===== src/rtl/dmem_stall_ctrl_if.sv =====
// Data-memory request/ack bus between the MEM-stage initiator (master) and the memory (slave).
interface dmem_stall_ctrl_if;
  logic        bus_req;
  logic        bus_we;
  logic [31:0] bus_addr;
  logic [31:0] bus_wdata;
  logic        bus_ack;
  logic [31:0] bus_rdata;

  modport master (output bus_req, bus_we, bus_addr, bus_wdata,
                  input  bus_ack, bus_rdata);
  modport slave  (input  bus_req, bus_we, bus_addr, bus_wdata,
                  output bus_ack, bus_rdata);
endinterface


===== src/rtl/dmem_stall_ctrl.sv =====
// MEM-stage data-memory initiator: issues one req/ack bus transaction per load/store and
// holds the whole pipeline via mem_stall until the access completes, errors or times out.
module dmem_stall_ctrl #(
  parameter int unsigned TIMEOUT  = 255,
  parameter logic [31:0] ERR_DATA = 32'hDEADBEEF
) (
  input  logic               clk,
  input  logic               rst,
  input  logic               MemRead_MEM,
  input  logic               MemWrite_MEM,
  input  logic [31:0]        Addr_MEM,
  input  logic [31:0]        WD_MEM,
  output logic               mem_stall,
  output logic [31:0]        RD_MEM,
  output logic               bus_err,
  dmem_stall_ctrl_if.master  bus
);

  typedef enum logic [1:0] {S_IDLE, S_WAIT, S_DONE} state_e;

  localparam int CW = $clog2(TIMEOUT + 1);

  state_e        state_q, state_d;
  logic [CW-1:0] cnt_q, cnt_d;
  logic          req_q, we_q, err_q;
  logic [31:0]   addr_q, wdata_q, rd_q;
  logic          access, misalign, timeout_hit;

  assign access      = MemRead_MEM | MemWrite_MEM;
  assign misalign    = access & (Addr_MEM[1:0] != 2'b00);
  // This WAIT cycle is the TIMEOUT-th without an ack.
  assign timeout_hit = (cnt_q == CW'(TIMEOUT - 1));

  always_ff @(posedge clk) begin
    if (rst) state_q <= S_IDLE;
    else     state_q <= state_d;
  end

  always_comb begin
    state_d = state_q;
    case (state_q)
      S_IDLE:  if (access) state_d = misalign ? S_DONE : S_WAIT;
      S_WAIT:  if (bus.bus_ack || timeout_hit) state_d = S_DONE;
      S_DONE:  state_d = S_IDLE;
      default: state_d = S_IDLE;
    endcase
  end

  always_comb begin
    mem_stall = ((state_q == S_IDLE) && access) || (state_q == S_WAIT);
  end

  always_comb begin
    cnt_d = '0;
    if (state_q == S_WAIT && !bus.bus_ack) cnt_d = cnt_q + CW'(1);
  end

  // Bus fields are latched on entry to WAIT and held until the transaction ends.
  always_ff @(posedge clk) begin
    if (rst) begin
      req_q   <= 1'b0;
      we_q    <= 1'b0;
      addr_q  <= '0;
      wdata_q <= '0;
      rd_q    <= '0;
      err_q   <= 1'b0;
      cnt_q   <= '0;
    end else begin
      cnt_q <= cnt_d;
      case (state_q)
        S_IDLE: begin
          if (access && !misalign) begin
            req_q   <= 1'b1;
            we_q    <= MemWrite_MEM;
            addr_q  <= {Addr_MEM[31:2], 2'b00};
            wdata_q <= WD_MEM;
          end else if (access) begin
            err_q <= 1'b1;
            rd_q  <= ERR_DATA;
          end
        end
        S_WAIT: begin
          if (bus.bus_ack) begin
            req_q <= 1'b0;
            if (!we_q) rd_q <= bus.bus_rdata;
          end else if (timeout_hit) begin
            req_q <= 1'b0;
            err_q <= 1'b1;
            rd_q  <= ERR_DATA;
          end
        end
        default: ;
      endcase
    end
  end

  assign bus.bus_req   = req_q;
  assign bus.bus_we    = we_q;
  assign bus.bus_addr  = addr_q;
  assign bus.bus_wdata = wdata_q;
  assign RD_MEM        = rd_q;
  assign bus_err       = err_q;

endmodule


===== src/flat_wrapper.sv =====
// flat-port wrapper written by rule: the top's interface ports become plain ports
module dmem_stall_ctrl_flat 
#(
  parameter int unsigned TIMEOUT  = 255,
  parameter logic [31:0] ERR_DATA = 32'hDEADBEEF
)
  (clk, rst, MemRead_MEM, MemWrite_MEM, Addr_MEM, WD_MEM, mem_stall, RD_MEM, bus_err, bus_bus_req, bus_bus_we, bus_bus_addr, bus_bus_wdata, bus_bus_ack, bus_bus_rdata);
  dmem_stall_ctrl_if bus_i ();
  input  logic clk;
  input  logic rst;
  input  logic MemRead_MEM;
  input  logic MemWrite_MEM;
  input  logic [31:0] Addr_MEM;
  input  logic [31:0] WD_MEM;
  output logic mem_stall;
  output logic [31:0] RD_MEM;
  output logic bus_err;
  output wire logic [$bits(bus_i.bus_req)-1:0] bus_bus_req;
  output wire logic [$bits(bus_i.bus_we)-1:0] bus_bus_we;
  output wire logic [$bits(bus_i.bus_addr)-1:0] bus_bus_addr;
  output wire logic [$bits(bus_i.bus_wdata)-1:0] bus_bus_wdata;
  input wire logic [$bits(bus_i.bus_ack)-1:0] bus_bus_ack;
  input wire logic [$bits(bus_i.bus_rdata)-1:0] bus_bus_rdata;
  assign bus_bus_req = bus_i.bus_req;
  assign bus_bus_we = bus_i.bus_we;
  assign bus_bus_addr = bus_i.bus_addr;
  assign bus_bus_wdata = bus_i.bus_wdata;
  assign bus_i.bus_ack = bus_bus_ack;
  assign bus_i.bus_rdata = bus_bus_rdata;
  dmem_stall_ctrl #(.TIMEOUT(TIMEOUT), .ERR_DATA(ERR_DATA)) u_core (.clk(clk), .rst(rst), .MemRead_MEM(MemRead_MEM), .MemWrite_MEM(MemWrite_MEM), .Addr_MEM(Addr_MEM), .WD_MEM(WD_MEM), .mem_stall(mem_stall), .RD_MEM(RD_MEM), .bus_err(bus_err), .bus(bus_i));
endmodule

===== config.mk =====
export PLATFORM = ihp-sg13g2
export DESIGN_NAME = dmem_stall_ctrl_flat
export DESIGN_NICKNAME = d
export VERILOG_FILES = /design/src/rtl/dmem_stall_ctrl_if.sv /design/src/rtl/dmem_stall_ctrl.sv /design/src/flat_wrapper.sv
export SDC_FILE = /design/constraint.sdc
export NUM_CORES = 1
export LEC_CHECK = 0
export ABC_AREA = 0
export BUFFER_PORTS_ARGS = -buffer_cell sg13g2_buf_2
export CORE_MARGIN = 20
export CORE_UTILIZATION = 24
export DETAILED_ROUTE_END_ITERATION = 10
export PLACE_DENSITY = 0.45
export RECOVER_POWER = 50
export SETUP_SLACK_MARGIN = 0.2
export SLEW_MARGIN = 20
export SYNTH_ARGS = -nofsm -noshare
export SYNTH_HDL_FRONTEND = slang
export SYNTH_SLANG_ARGS = --single-unit

===== constraint.sdc =====
create_clock -name clk -period 3.2 [get_ports clk]
set_clock_uncertainty 0.1 [all_clocks]
set_input_delay 0.32 -clock clk [delete_from_list [all_inputs] [get_ports clk]]
set_output_delay 0.32 -clock clk [all_outputs]
set_load 0.01 [all_outputs]

==> impl_summary.txt, run 1 <==
----------------------------------------------------
[Synthesis]
  Flip-flop and latch count after synthesis ... 107
  Synthesis warning total ... 1
  Post-synth top area share ... 0.610
  Mean instance size in the synthesized netlist ... 17.4 sq um
  Proportion of synthesized chip area in sequential cells ... 0.610
  Mapped cell area ... 0.00859 sq mm
  Cells after Synth ... 493
  Library cell with the largest summed area after synthesis ... sg13g2_dfrbpq_1
  Top area cells in the synthesized netlist ... sg13g2_dfrbpq_1 61%, sg13g2_nand2_1 11%, sg13g2_a21oi_1 6.9%, sg13g2_a221oi_1 5.9%, sg13g2_inv_1 3.4%
  Number of unique standard cell types used by synthesis ... 25

[Route]
  Routed via count divided by cell count ... 4.90
  First-pass iteration count of the detailed router ... 4
  Number of vias after detailed routing ... 4065
  Post-route DRC violation count ... 0
  Per-cell routed wire length ... 25.7 um
  DRT Wirelength ... 21300 um
  Number of DRC violations after detailed-routing iteration 0 ... 114
  Antenna Nets Post-Route ... 0

[Clock tree]
  Total clock buffers created by CTS ... 17
  Number of H-tree levels ... 4
  Clock tree from TritonCTS ... done
  Quantity of gates resized following cts ... 0
  Number of buffers on the longest clock path ... 2
  Total setup buffers inserted after CTS ... 0
  CTS Hold Bufs ... 0
  Number of clock sinks ... 107
  Root buffer cell ... sg13g2_buf_8
  Clk slew on worst S/H paths ... 30 ps
  Clock insertion delay at the later pin of the skew report ... 300 ps

[Place]
  Final weighted congestion in routability-driven placement ... 0.538
  Port bufs ... 198
  Worst slack at placement ... 1270 ps
  Number of placed instances with taps included ... 807
  Hpwl dp ... 17400 um
  Post-Place Cell Area ... 0.0112 sq mm

[Final layout]
  Diodes inserted ... 0
  Non-filler cells in the finished layout ... 829
  Count of filler cells inserted in the layout ... 2358
  Design area ... 0.0118 sq mm
  Commonest non-fill, non-tap cells in the layout ... 142 x sg13g2_buf_1, 128 x sg13g2_nand2_1, 107 x sg13g2_dfrbpq_1, 107 x sg13g2_tiehi, 101 x sg13g2_buf_2
  Commonest non-fill, non-tap cell in the layout ... sg13g2_buf_1
  Layout overhead on the synthesized area ... 36.9%
  Final core utilization ... 0.337
  Share of cells above drive strength 1 ... 0.151
  Post-layout nets ... 927

[STA]
  Worst rel slew slack ... 0.790
  Max Transition Viols Final ... 0
  Minimum period implied by the final worst setup slack ... 1760 ps
  Slack of the critical path ... 1440 ps
  Setup repair after global routing missed its margin ... false
  Maximum clock frequency ... 567 MHz
  Number of failing hold endpoints at the final stage ... 0
  Tcrit/Tclk final ... 0.551
  Number of max-fanout violations in the final report ... 1
  Transition time at the pin with the least slew margin ... 527 ps
  Final count of negative-setup-slack endpoints ... 0
  Setup total negative slack ... 0 ps

[Floorplan]
  I/O Pins ... 201
  Initial core utilization ... 0.246
  Row count ... 49
  Num tapcells ... 0
  Core area ... 0.0349 sq mm
  Die Span Y ... 229 um
  X dimension of the die ... 229 um
  Die Footprint ... 0.0526 sq mm

[Power and ir drop]
  Leak Pwr ... 1490 nW
  Pwr/cell area ... 281 mW/mm^2
  Worst IR drop on VDD ... 0.00595 V

[Critical path]
  Largest fanout of any net on the critical path ... 8
  CP Capture Type ... flop
  Kind of critical path ... flop to flop
  Required time of the critical path ... 3280 ps
  Arrival time reported for the critical path endpoint ... 1840 ps
  Kind of launch point of the worst setup path ... flop
  Worst reg-to-reg path cell count ... 7

[GRT]
  Wire length of the first global-routing pass ... 31300 um
  Overflow left after global routing ... 0
  Antenna violations before repair ... 0
  Maximum number of pins on one net before global-route repair ... 17
  Gr usage total ... 0.0542
  Number of global-route vias before repair ... 4473

[Hold path]
  Cell depth of the worst min-delay path ... 3
  Classification of the worst-slack hold path ... input pin to flop

[Run status]
  Failing checks ... max-fanout violations
  Result of the run ... finished with violations

[Flow run]
  Total of max-cap violations ... 0

----------------------------------------------------
==> critical path, cell delays in order, from the launching register on <==
cell and delay (ps):
sg13g2_dfrbpq_1 220, sg13g2_nor4_1 260, sg13g2_nand2b_1 320, sg13g2_buf_1 240, sg13g2_buf_1 190, sg13g2_buf_1 180, sg13g2_nand2_1 70, sg13g2_a21oi_1 70
==> flip-flops by register name, indices dropped and copies added (netlist names) <==
signal and flops:
u_core.bus_err 1, u_core.bus.bus_req 1, u_core.RD_MEM 32, u_core.bus.bus_addr 30, u_core.bus.bus_wdata 32, u_core.cnt_q 8, u_core.state_q 2, u_core.bus.bus_we 1
==> final timing paths <==
path | endpoint | startpoint | slack [ps]
max | u_core.bus.bus_wdata[2]$_SDFFE_PP0P_ | u_core.state_q[1]$_SDFFE_PP0P_ | 1440
max reg2reg | u_core.bus.bus_wdata[2]$_SDFFE_PP0P_ | u_core.state_q[1]$_SDFFE_PP0P_ | 1440
min | u_core.bus.bus_wdata[12]$_SDFFE_PP0P_ | WD_MEM[12] | 80
min reg2reg | u_core.bus.bus_addr[14]$_SDFFE_PP0P_ | u_core.bus.bus_addr[14]$_SDFFE_PP0P_ | 190
==> power by group <==
part,switching (mW),total (mW),internal (mW)
Clock,0.406,1.16,0.754
Sequential,0.0214,1.92,1.90
Combinational,0.137,0.226,0.0895
==> cells in the mapped netlist, drive strengths merged <==
master,instances
nand2,128
dfrbpq,107
a21oi,65
inv,53
buf,36
a221oi,35
nor2,18
nor2b,10
o21ai,9
a21o,8
nand2b,6
xnor2,5
nor3,3
nand3,2
nand4,2
nor4,2
xor2,2
tiehi,1
tielo,1
==> logic make-up after synthesis <==
kind of cell / synth area share
buf+inv: 0.0709
compound gates: 0.149
other cells: 0.00169
xor+xnor: 0.0118
simple gates: 0.157
flops: 0.610
==> through the flow <==
stage | total power [mW] | hold WS (ps)
floorplan | 2.05 | 194
global placement | 2.18 | 185
detailed placement | 2.18 | 191
CTS | 3.36 | 46.0
global route | 3.42 | 45.3
finish | 3.31 | 84.0
==> cell type report <==
class | count | area, sq um | share of cell area
clock buffer | 17 | 749 | 0.0637
timing repair buffer | 243 | 1950 | 0.166
inverter | 53 | 288 | 0.0245
sequential | 107 | 5240 | 0.446
multi-input combinational | 295 | 2720 | 0.231
tie | 109 | 791 | 0.0673
clock inverter | 5 | 27.2 | 0.00231
==> per-layer routing <==
metal	wire, um	track usage	part of all wire
Metal2	11100	0.123	0.52
Metal4	68	0	0.0032
Metal5	0	0	0
Metal3	10100	0.0958	0.48
(Power assumes the default switching activity.)
==> inputs of run 2 (changes only) <==
- clock period: 3.2 -> 1.85 ns (I/O delays scaled with it)
==> run 2 against run 1 <==
  * The run still ends with max-fanout violations unresolved
  * Count of clock-buffer cells in the layout stayed put
  * Maximum frequency is 16% higher
  * First-iteration DRC count is 40% higher
  * Non-clock buffer count is 109 higher
  * Design area is 14% higher
  * Hold slack better by 74 ps
  * Global-route usage is 0.29 points higher
  * Sequential share of layout area is 5.6 points lower
  * Setup slack worse by 1100 ps
  * Routed wire length is 5.6% higher
  * Clock power is 72% higher
  * Via count is 8.6% higher
==> impl_summary.txt, run 2 (synthesis results as in run 1) <==
----------------------------------------------------
[Clock tree]
  Clock tree from TritonCTS ... done (unchanged)
  Root buffer cell ... sg13g2_buf_8 (unchanged)
  Clk slew on worst S/H paths ... 30 ps (about the same)
  Number of clock sinks ... 107 (unchanged)
  Number of H-tree levels ... 4 (unchanged)
  Clock insertion delay at the later pin of the skew report ... 290 ps (was 300 ps)
  Total clock buffers created by CTS ... 17 (unchanged)
  Number of buffers on the longest clock path ... 2 (unchanged)
  Total setup buffers inserted after CTS ... 0 (unchanged)

[STA]
  Minimum period implied by the final worst setup slack ... 1510 ps (was 1760 ps)
  Tcrit/Tclk final ... 0.819 (was 0.551)
  Setup total negative slack ... 0 ps (unchanged)
  Transition time at the pin with the least slew margin ... 274 ps (was 527 ps)
  Final worst hold slack ... 158 ps (was 84.0 ps)
  Slack of the critical path ... 335 ps (was 1440 ps)
  Max Transition Viols Final ... 0 (unchanged)
  Final count of negative-setup-slack endpoints ... 0 (unchanged)
  Worst rel slew slack ... 0.891 (was 0.790)
  Number of max-fanout violations in the final report ... 1 (unchanged)
  Number of failing hold endpoints at the final stage ... 0 (unchanged)
  Maximum clock frequency ... 660 MHz (was 567 MHz)
  Setup repair after global routing missed its margin ... false (unchanged)

[Route]
  Number of DRC violations after detailed-routing iteration 0 ... 160 (was 114)
  Number of vias after detailed routing ... 4415 (was 4065)
  Post-route DRC violation count ... 0 (unchanged)
  Antenna Nets Post-Route ... 0 (unchanged)
  Routed via count divided by cell count ... 4.71 (was 4.90)
  DRT Wirelength ... 22500 um (was 21300 um)
  Per-cell routed wire length ... 24.0 um (was 25.7 um)
  First-pass iteration count of the detailed router ... 4 (unchanged)

[Hold path]
  Classification of the worst-slack hold path ... input pin to flop (unchanged)
  Cell depth of the worst min-delay path ... 5 (was 3)

[Place]
  Final weighted congestion in routability-driven placement ... 0.537 (was 0.538)
  Hpwl dp ... 17700 um (was 17400 um)
  Port bufs ... 198 (unchanged)
  Worst slack at placement ... 319 ps (was 1270 ps)

[GRT]
  Overflow left after global routing ... 0 (unchanged)
  Gr usage total ... 0.0571 (was 0.0542)
  Number of global-route vias before repair ... 4781 (was 4473)
  Antenna violations before repair ... 0 (unchanged)
  Wire length of the first global-routing pass ... 33500 um (was 31300 um)
  Maximum number of pins on one net before global-route repair ... 17 (unchanged)

[Final layout]
  Post-layout nets ... 1036 (was 927)
  Commonest non-fill, non-tap cell in the layout ... sg13g2_buf_1 (unchanged)
  Share of cells above drive strength 1 ... 0.135 (was 0.151)
  Count of filler cells inserted in the layout ... 2259 (was 2358)
  Layout overhead on the synthesized area ... 56.6% (was 36.9%)
  Final core utilization ... 0.385 (was 0.337)
  Diodes inserted ... 0 (unchanged)
  Commonest non-fill, non-tap cells in the layout ... 152 x sg13g2_buf_1, 128 x sg13g2_nand2_1, 107 x sg13g2_dfrbpq_1, 107 x sg13g2_tiehi, 101 x sg13g2_buf_2 (was 142 x sg13g2_buf_1, 128 x sg13g2_nand2_1, 107 x sg13g2_dfrbpq_1, 107 x sg13g2_tiehi, 101 x sg13g2_buf_2)

[Run status]
  Result of the run ... finished with violations (unchanged)
  Failing checks ... max-fanout violations (unchanged)

[Critical path]
  Arrival time reported for the critical path endpoint ... 1570 ps (was 1840 ps)
  Worst reg-to-reg path cell count ... 6 (was 7)
  CP Capture Type ... flop (unchanged)
  Required time of the critical path ... 1900 ps (was 3280 ps)
  Largest fanout of any net on the critical path ... 8 (unchanged)
  Kind of launch point of the worst setup path ... flop (unchanged)
  Kind of critical path ... flop to flop (unchanged)

[Floorplan]
  Core area ... 0.0349 sq mm (unchanged)
  X dimension of the die ... 229 um (unchanged)
  Row count ... 49 (unchanged)
  Initial core utilization ... 0.246 (unchanged)
  Die Span Y ... 229 um (unchanged)
  Num tapcells ... 0 (unchanged)
  I/O Pins ... 201 (unchanged)
  Die Footprint ... 0.0526 sq mm (unchanged)

[Power and ir drop]
  Fraction of power spent switching nets ... 0.168 (was 0.171)
  Clk pwr share ... 0.340 (was 0.351)
  Net switching power ... 978 uW (was 564 uW)
  Worst IR drop on VDD ... 0.00712 V (was 0.00595 V)
  Reg power frac ... 0.569 (was 0.580)
  Cell Int Power ... 4.86 mW (was 2.74 mW)
  Leak Pwr ... 1410 nW (was 1490 nW)
  Comb pwr share ... 0.091 (was 0.069)
  Pwr/cell area ... 434 mW/mm^2 (was 281 mW/mm^2)

[Flow run]
  Total of max-cap violations ... 0 (unchanged)

----------------------------------------------------
==> run 2: through the flow <==
| stage | cell area, sq um | std cells | power, mW |
|---|---|---|---|
| floorplan | 9370 | 600 | 3.55 |
| global placement | 11300 | 819 | 3.78 |
| global route | 13500 | 938 | 6.06 |
| finish | 13500 | 938 | 5.83 |
| CTS | 13600 | 938 | 5.94 |
| detailed placement | 11300 | 819 | 3.78 |
==> run 2: final cells by class <==
class                      count  area [sq um]  share of cell area
inverter                      53           288              0.0214
sequential                   107          5240               0.390
timing repair buffer         352          3640               0.271
multi-input combinational    295          2720               0.202
tie                          109           791              0.0588
clock inverter                 5          27.2             0.00202
clock buffer                  17           749              0.0557
==> run 2: power groups by stage <==
stage                     clock network, mW  logic [mW]  registers [mW]
after global placement                    0       0.437            3.35
after floorplan                           0       0.182            3.37
after detailed placement                  0       0.434            3.35
after global routing                   2.14       0.596            3.33
after CTS                              2.06       0.562            3.32
final                                  1.99       0.531            3.32
==> run 2: worst max-delay path, stage by stage (launching register included) <==
cell             delay [ps]
sg13g2_dfrbpq_1         230
sg13g2_nand2b_1         250
sg13g2_nor2_2           190
sg13g2_a221oi_1         120
sg13g2_buf_1            160
sg13g2_buf_1            180
sg13g2_a221oi_1         150
==> run 2: path summary, 6_finish.rpt <==
kind	to	startpoint	slack, ps
setup reg to reg	u_core.RD_MEM[1]$_SDFFE_PP0P_	u_core.state_q[0]$_SDFFE_PP0P_	340
setup / recovery	u_core.RD_MEM[1]$_SDFFE_PP0P_	u_core.state_q[0]$_SDFFE_PP0P_	340
hold / removal	u_core.state_q[1]$_SDFFE_PP0P_	Addr_MEM[1]	160
hold reg to reg	u_core.bus.bus_addr[13]$_SDFFE_PP0P_	u_core.bus.bus_addr[13]$_SDFFE_PP0P_	190
==> run 2: metal layers <==
layer / vias up / wire (um) / global-route usage
Metal1: 2484 / - / -
Metal2: 1903 / 12300 / 0.141
Metal3: 28 / 10100 / 0.0924
Metal4: 0 / 139 / 0
Metal5: - / 0 / 0
==> run 2: timing repair <==
| action | 4_1_cts | 5_1_grt |
|---|---|---|
| hold endpoints to repair | 95 | 0 |
| hold buffers | 97 | 0 |
| gates resized for setup | 0 | 1 |
| setup endpoints to repair | 0 | 12 |
==> inputs of run 3 (changes only) <==
- clock period: 1.85 -> 1.54 ns (I/O delays scaled with it)
==> run 3 against run 2 <==
  * The flow still finishes with violations (max-fanout violations)
  * Die area is the same
  * Sequential power grew 20%
  * Count of clock-buffer cells in the layout is the same
  * Via count grew 2.7%
  * Critical endpoint is now u_core.bus.bus_we$_SDFFE_PP0P_
==> impl_summary.txt, run 3 (synthesis results as in run 1) <==
----------------------------------------------------
[Critical path]
  CP Capture Type ... flop (unchanged)
  Required time of the critical path ... 1610 ps (was 1900 ps)
  Critical path's largest stage delay ... 390 ps (was 250 ps)
  Crit path top cell by count ... sg13g2_buf_1
  Slowest cell on the critical path ... sg13g2_dlygate4sd3_1 (was sg13g2_nand2b_1)
  Worst reg-to-reg path cell count ... 6 (unchanged)
  Number of logic stages on the critical path including buffering ... 6 (unchanged)
  Kind of critical path ... flop to flop (unchanged)
  Family of cells with the greatest summed delay on the critical path ... buffers and inverters (was simple AND/OR/NAND/NOR gates)
  Register-to-Register Setup Slack ... 250 ps (was 340 ps)
  Kind of launch point of the worst setup path ... flop (unchanged)
  Largest fanout of any net on the critical path ... 5 (was 8)
  Start of the worst register-to-register path ... u_core.state_q[0]$_SDFFE_PP0P_ (unchanged)
  Worst reg2reg path endpoint ... u_core.bus.bus_we$_SDFFE_PP0P_ (was u_core.RD_MEM[1]$_SDFFE_PP0P_)
  Cell chain of the critical path ... nor4_2 > buf_1 > buf_1 > nand2_1 > dlygate4sd3_1 > a21oi_1 (was nand2b_1 > nor2_2 > a221oi_1 > buf_1 > buf_1 > a221oi_1)
  Sum of buffers and inverters on the critical path ... 3 (was 2)
  Arrival time reported for the critical path endpoint ... 1360 ps (was 1570 ps)

[Route]
  First-pass iteration count of the detailed router ... 4 (unchanged)
  Routed via count divided by cell count ... 4.74 (was 4.71)
  Antenna Nets Post-Route ... 0 (unchanged)
  Post-route DRC violation count ... 0 (unchanged)
  DRT Wirelength ... 23200 um (was 22500 um)
  Per-cell routed wire length ... 24.3 um (was 24.0 um)
  Number of vias after detailed routing ... 4533 (was 4415)
  Total Metal3 wirelength after detailed routing ... 10500 um (was 10100 um)
  Wl on Metal2 ... 12600 um (was 12300 um)
  Amount of wire on Metal4 after detailed routing ... 96 um (was 139 um)
  Number of DRC violations after detailed-routing iteration 0 ... 133 (was 160)

[Clock tree]
  Clock tree from TritonCTS ... done (unchanged)
  Total clock buffers created by CTS ... 17 (unchanged)
  Number of clock sinks ... 107 (unchanged)
  Root buffer cell ... sg13g2_buf_8 (unchanged)
  Clk slew on worst S/H paths ... 30 ps (about the same)
  Number of buffers on the longest clock path ... 2 (unchanged)
  Clock insertion delay at the later pin of the skew report ... 300 ps (was 290 ps)
  Number of H-tree levels ... 4 (unchanged)

[Floorplan]
  Die Span Y ... 229 um (unchanged)
  Die Footprint ... 0.0526 sq mm (unchanged)
  Core area ... 0.0349 sq mm (unchanged)
  I/O Pins ... 201 (unchanged)
  Num tapcells ... 0 (unchanged)
  X dimension of the die ... 229 um (unchanged)
  Row count ... 49 (unchanged)
  Initial core utilization ... 0.246 (unchanged)

[STA]
  Max Transition Viols Final ... 0 (unchanged)
  Tcrit/Tclk final ... 0.838 (was 0.819)
  Setup total negative slack ... 0 ps (unchanged)
  Number of max-fanout violations in the final report ... 1 (unchanged)
  Maximum clock frequency ... 775 MHz (was 660 MHz)
  Setup repair after global routing missed its margin ... true (was false)
  Worst rel slew slack ... 0.891 (about the same)
  Transition time at the pin with the least slew margin ... 273 ps (was 274 ps)
  Minimum period implied by the final worst setup slack ... 1290 ps (was 1510 ps)
  Final count of negative-setup-slack endpoints ... 0 (unchanged)
  Number of failing hold endpoints at the final stage ... 0 (unchanged)

[GRT]
  Wire length of the first global-routing pass ... 34600 um (was 33500 um)
  Gr usage total ... 0.0589 (was 0.0571)
  Antenna violations before repair ... 0 (unchanged)
  Number of global-route vias before repair ... 4902 (was 4781)
  Maximum number of pins on one net before global-route repair ... 17 (unchanged)
  Overflow left after global routing ... 0 (unchanged)

[Run status]
  Result of the run ... finished with violations (unchanged)
  Failing checks ... max-fanout violations (unchanged)

[Place]
  Port bufs ... 198 (unchanged)
  Hpwl dp ... 18000 um (was 17700 um)
  Final weighted congestion in routability-driven placement ... 0.537 (about the same)

[Power and ir drop]
  Total Power Consumption ... 7.09 mW (was 5.83 mW)
  Worst IR drop on VDD ... 0.00799 V (was 0.00712 V)
  Leak Pwr ... 1400 nW (was 1410 nW)
  Pwr/cell area ... 511 mW/mm^2 (was 434 mW/mm^2)

[Final layout]
  Commonest non-fill, non-tap cells in the layout ... 143 x sg13g2_buf_1, 127 x sg13g2_nand2_1, 111 x sg13g2_buf_2, 107 x sg13g2_tiehi, 102 x sg13g2_dfrbpq_1 (was 152 x sg13g2_buf_1, 128 x sg13g2_nand2_1, 107 x sg13g2_dfrbpq_1, 107 x sg13g2_tiehi, 101 x sg13g2_buf_2)
  Share of cells above drive strength 1 ... 0.171 (was 0.135)
  Count of filler cells inserted in the layout ... 2257 (was 2259)
  Post-layout nets ... 1054 (was 1036)
  Layout overhead on the synthesized area ... 61.4% (was 56.6%)
  Commonest non-fill, non-tap cell in the layout ... sg13g2_buf_1 (unchanged)
  Diodes inserted ... 0 (unchanged)

[Hold path]
  Classification of the worst-slack hold path ... input pin to flop (unchanged)
  Endpoint, Worst Hold ... u_core.bus.bus_req$_SDFFE_PP0P_ (was u_core.state_q[1]$_SDFFE_PP0P_)
  Cell depth of the worst min-delay path ... 3 (was 5)
  Launch point of the worst hold path ... rst (was Addr_MEM[1])

[Flow run]
  Total of max-cap violations ... 0 (unchanged)

----------------------------------------------------
[run 3: cell types whose count changed in the layout (fill, tap and decap cells not counted), moves of 5 or more]
cell | before | now
sg13g2_buf_4 | 1 | 6
sg13g2_dfrbpq_2 | 0 | 5
sg13g2_buf_1 | 152 | 143
sg13g2_dfrbpq_1 | 107 | 102
sg13g2_buf_2 | 101 | 111
sg13g2_buf_8 | 2 | 15
[run 3: final cells by class]
class	count	area [sq um]	area share
sequential	107	5250	0.378
timing repair buffer	370	4030	0.290
multi-input combinational	295	2740	0.197
tie	109	791	0.0570
clock buffer	17	749	0.0540
inverter	53	288	0.0208
clock inverter	5	27.2	0.00196
[run 3: worst max-delay path by stage]
stage / slack (ps) / startpoint / to
final: 250 / u_core.state_q[0]$_SDFFE_PP0P_ / u_core.bus.bus_we$_SDFFE_PP0P_
after global routing: 150 / u_core.state_q[1]$_SDFFE_PP0P_ / u_core.cnt_q[2]$_SDFF_PP0_
after CTS: 160 / u_core.state_q[0]$_SDFFE_PP0P_ / u_core.bus.bus_wdata[10]$_SDFFE_PP0P_
after detailed placement: 20 / u_core.state_q[0]$_SDFFE_PP0P_ / u_core.bus.bus_wdata[31]$_SDFFE_PP0P_
after global placement: 80 / u_core.state_q[1]$_SDFFE_PP0P_ / u_core.bus.bus_addr[31]$_SDFFE_PP0P_
after floorplan: 430 / u_core.cnt_q[0]$_SDFF_PP0_ / u_core.RD_MEM[0]$_SDFFE_PP0P_
[run 3: layer usage]
| layer | global-route usage | part of all wire |
|---|---|---|
| Metal5 | 0 | 0 |
| Metal3 | 0.0963 | 0.45 |
| Metal4 | 0 | 0.0041 |
| Metal2 | 0.144 | 0.54 |
[run 3: repair_timing]
action,4_1_cts,5_1_grt
setup buffers,3,12
gates resized for setup,4,30
hold buffers,96,0
setup endpoints to repair,76,82
hold endpoints to repair,95,0
pin swaps,2,6
[run 3: where the power goes]
part | internal (mW) | total, mW | switching, mW
clock network | 1.57 | 2.40 | 0.834
registers | 3.94 | 3.99 | 0.0459
logic | 0.377 | 0.700 | 0.323
[run 3: tightest hold or removal path, delay by kind of cell]
kind | cells | cell delay [ps]
AO/OA/AOI/OAI | 1 | 30
buffers and inverters | 2 | 240
[run 3: through the flow]
stage          instance area (sq um)  instances  setup slack (ps)   util  hold slack [ps]
2_1_floorplan                   9370        600               431      -              160
3_3_place_gp                   11400        822              83.9  0.326              187
3_5_place_dp                   11400        823              15.4  0.326              190
4_1_cts                        13800        944               157  0.395             62.7
5_1_grt                        13900        956               154  0.397             67.5
6_report                       13900        956               249  0.397             62.0
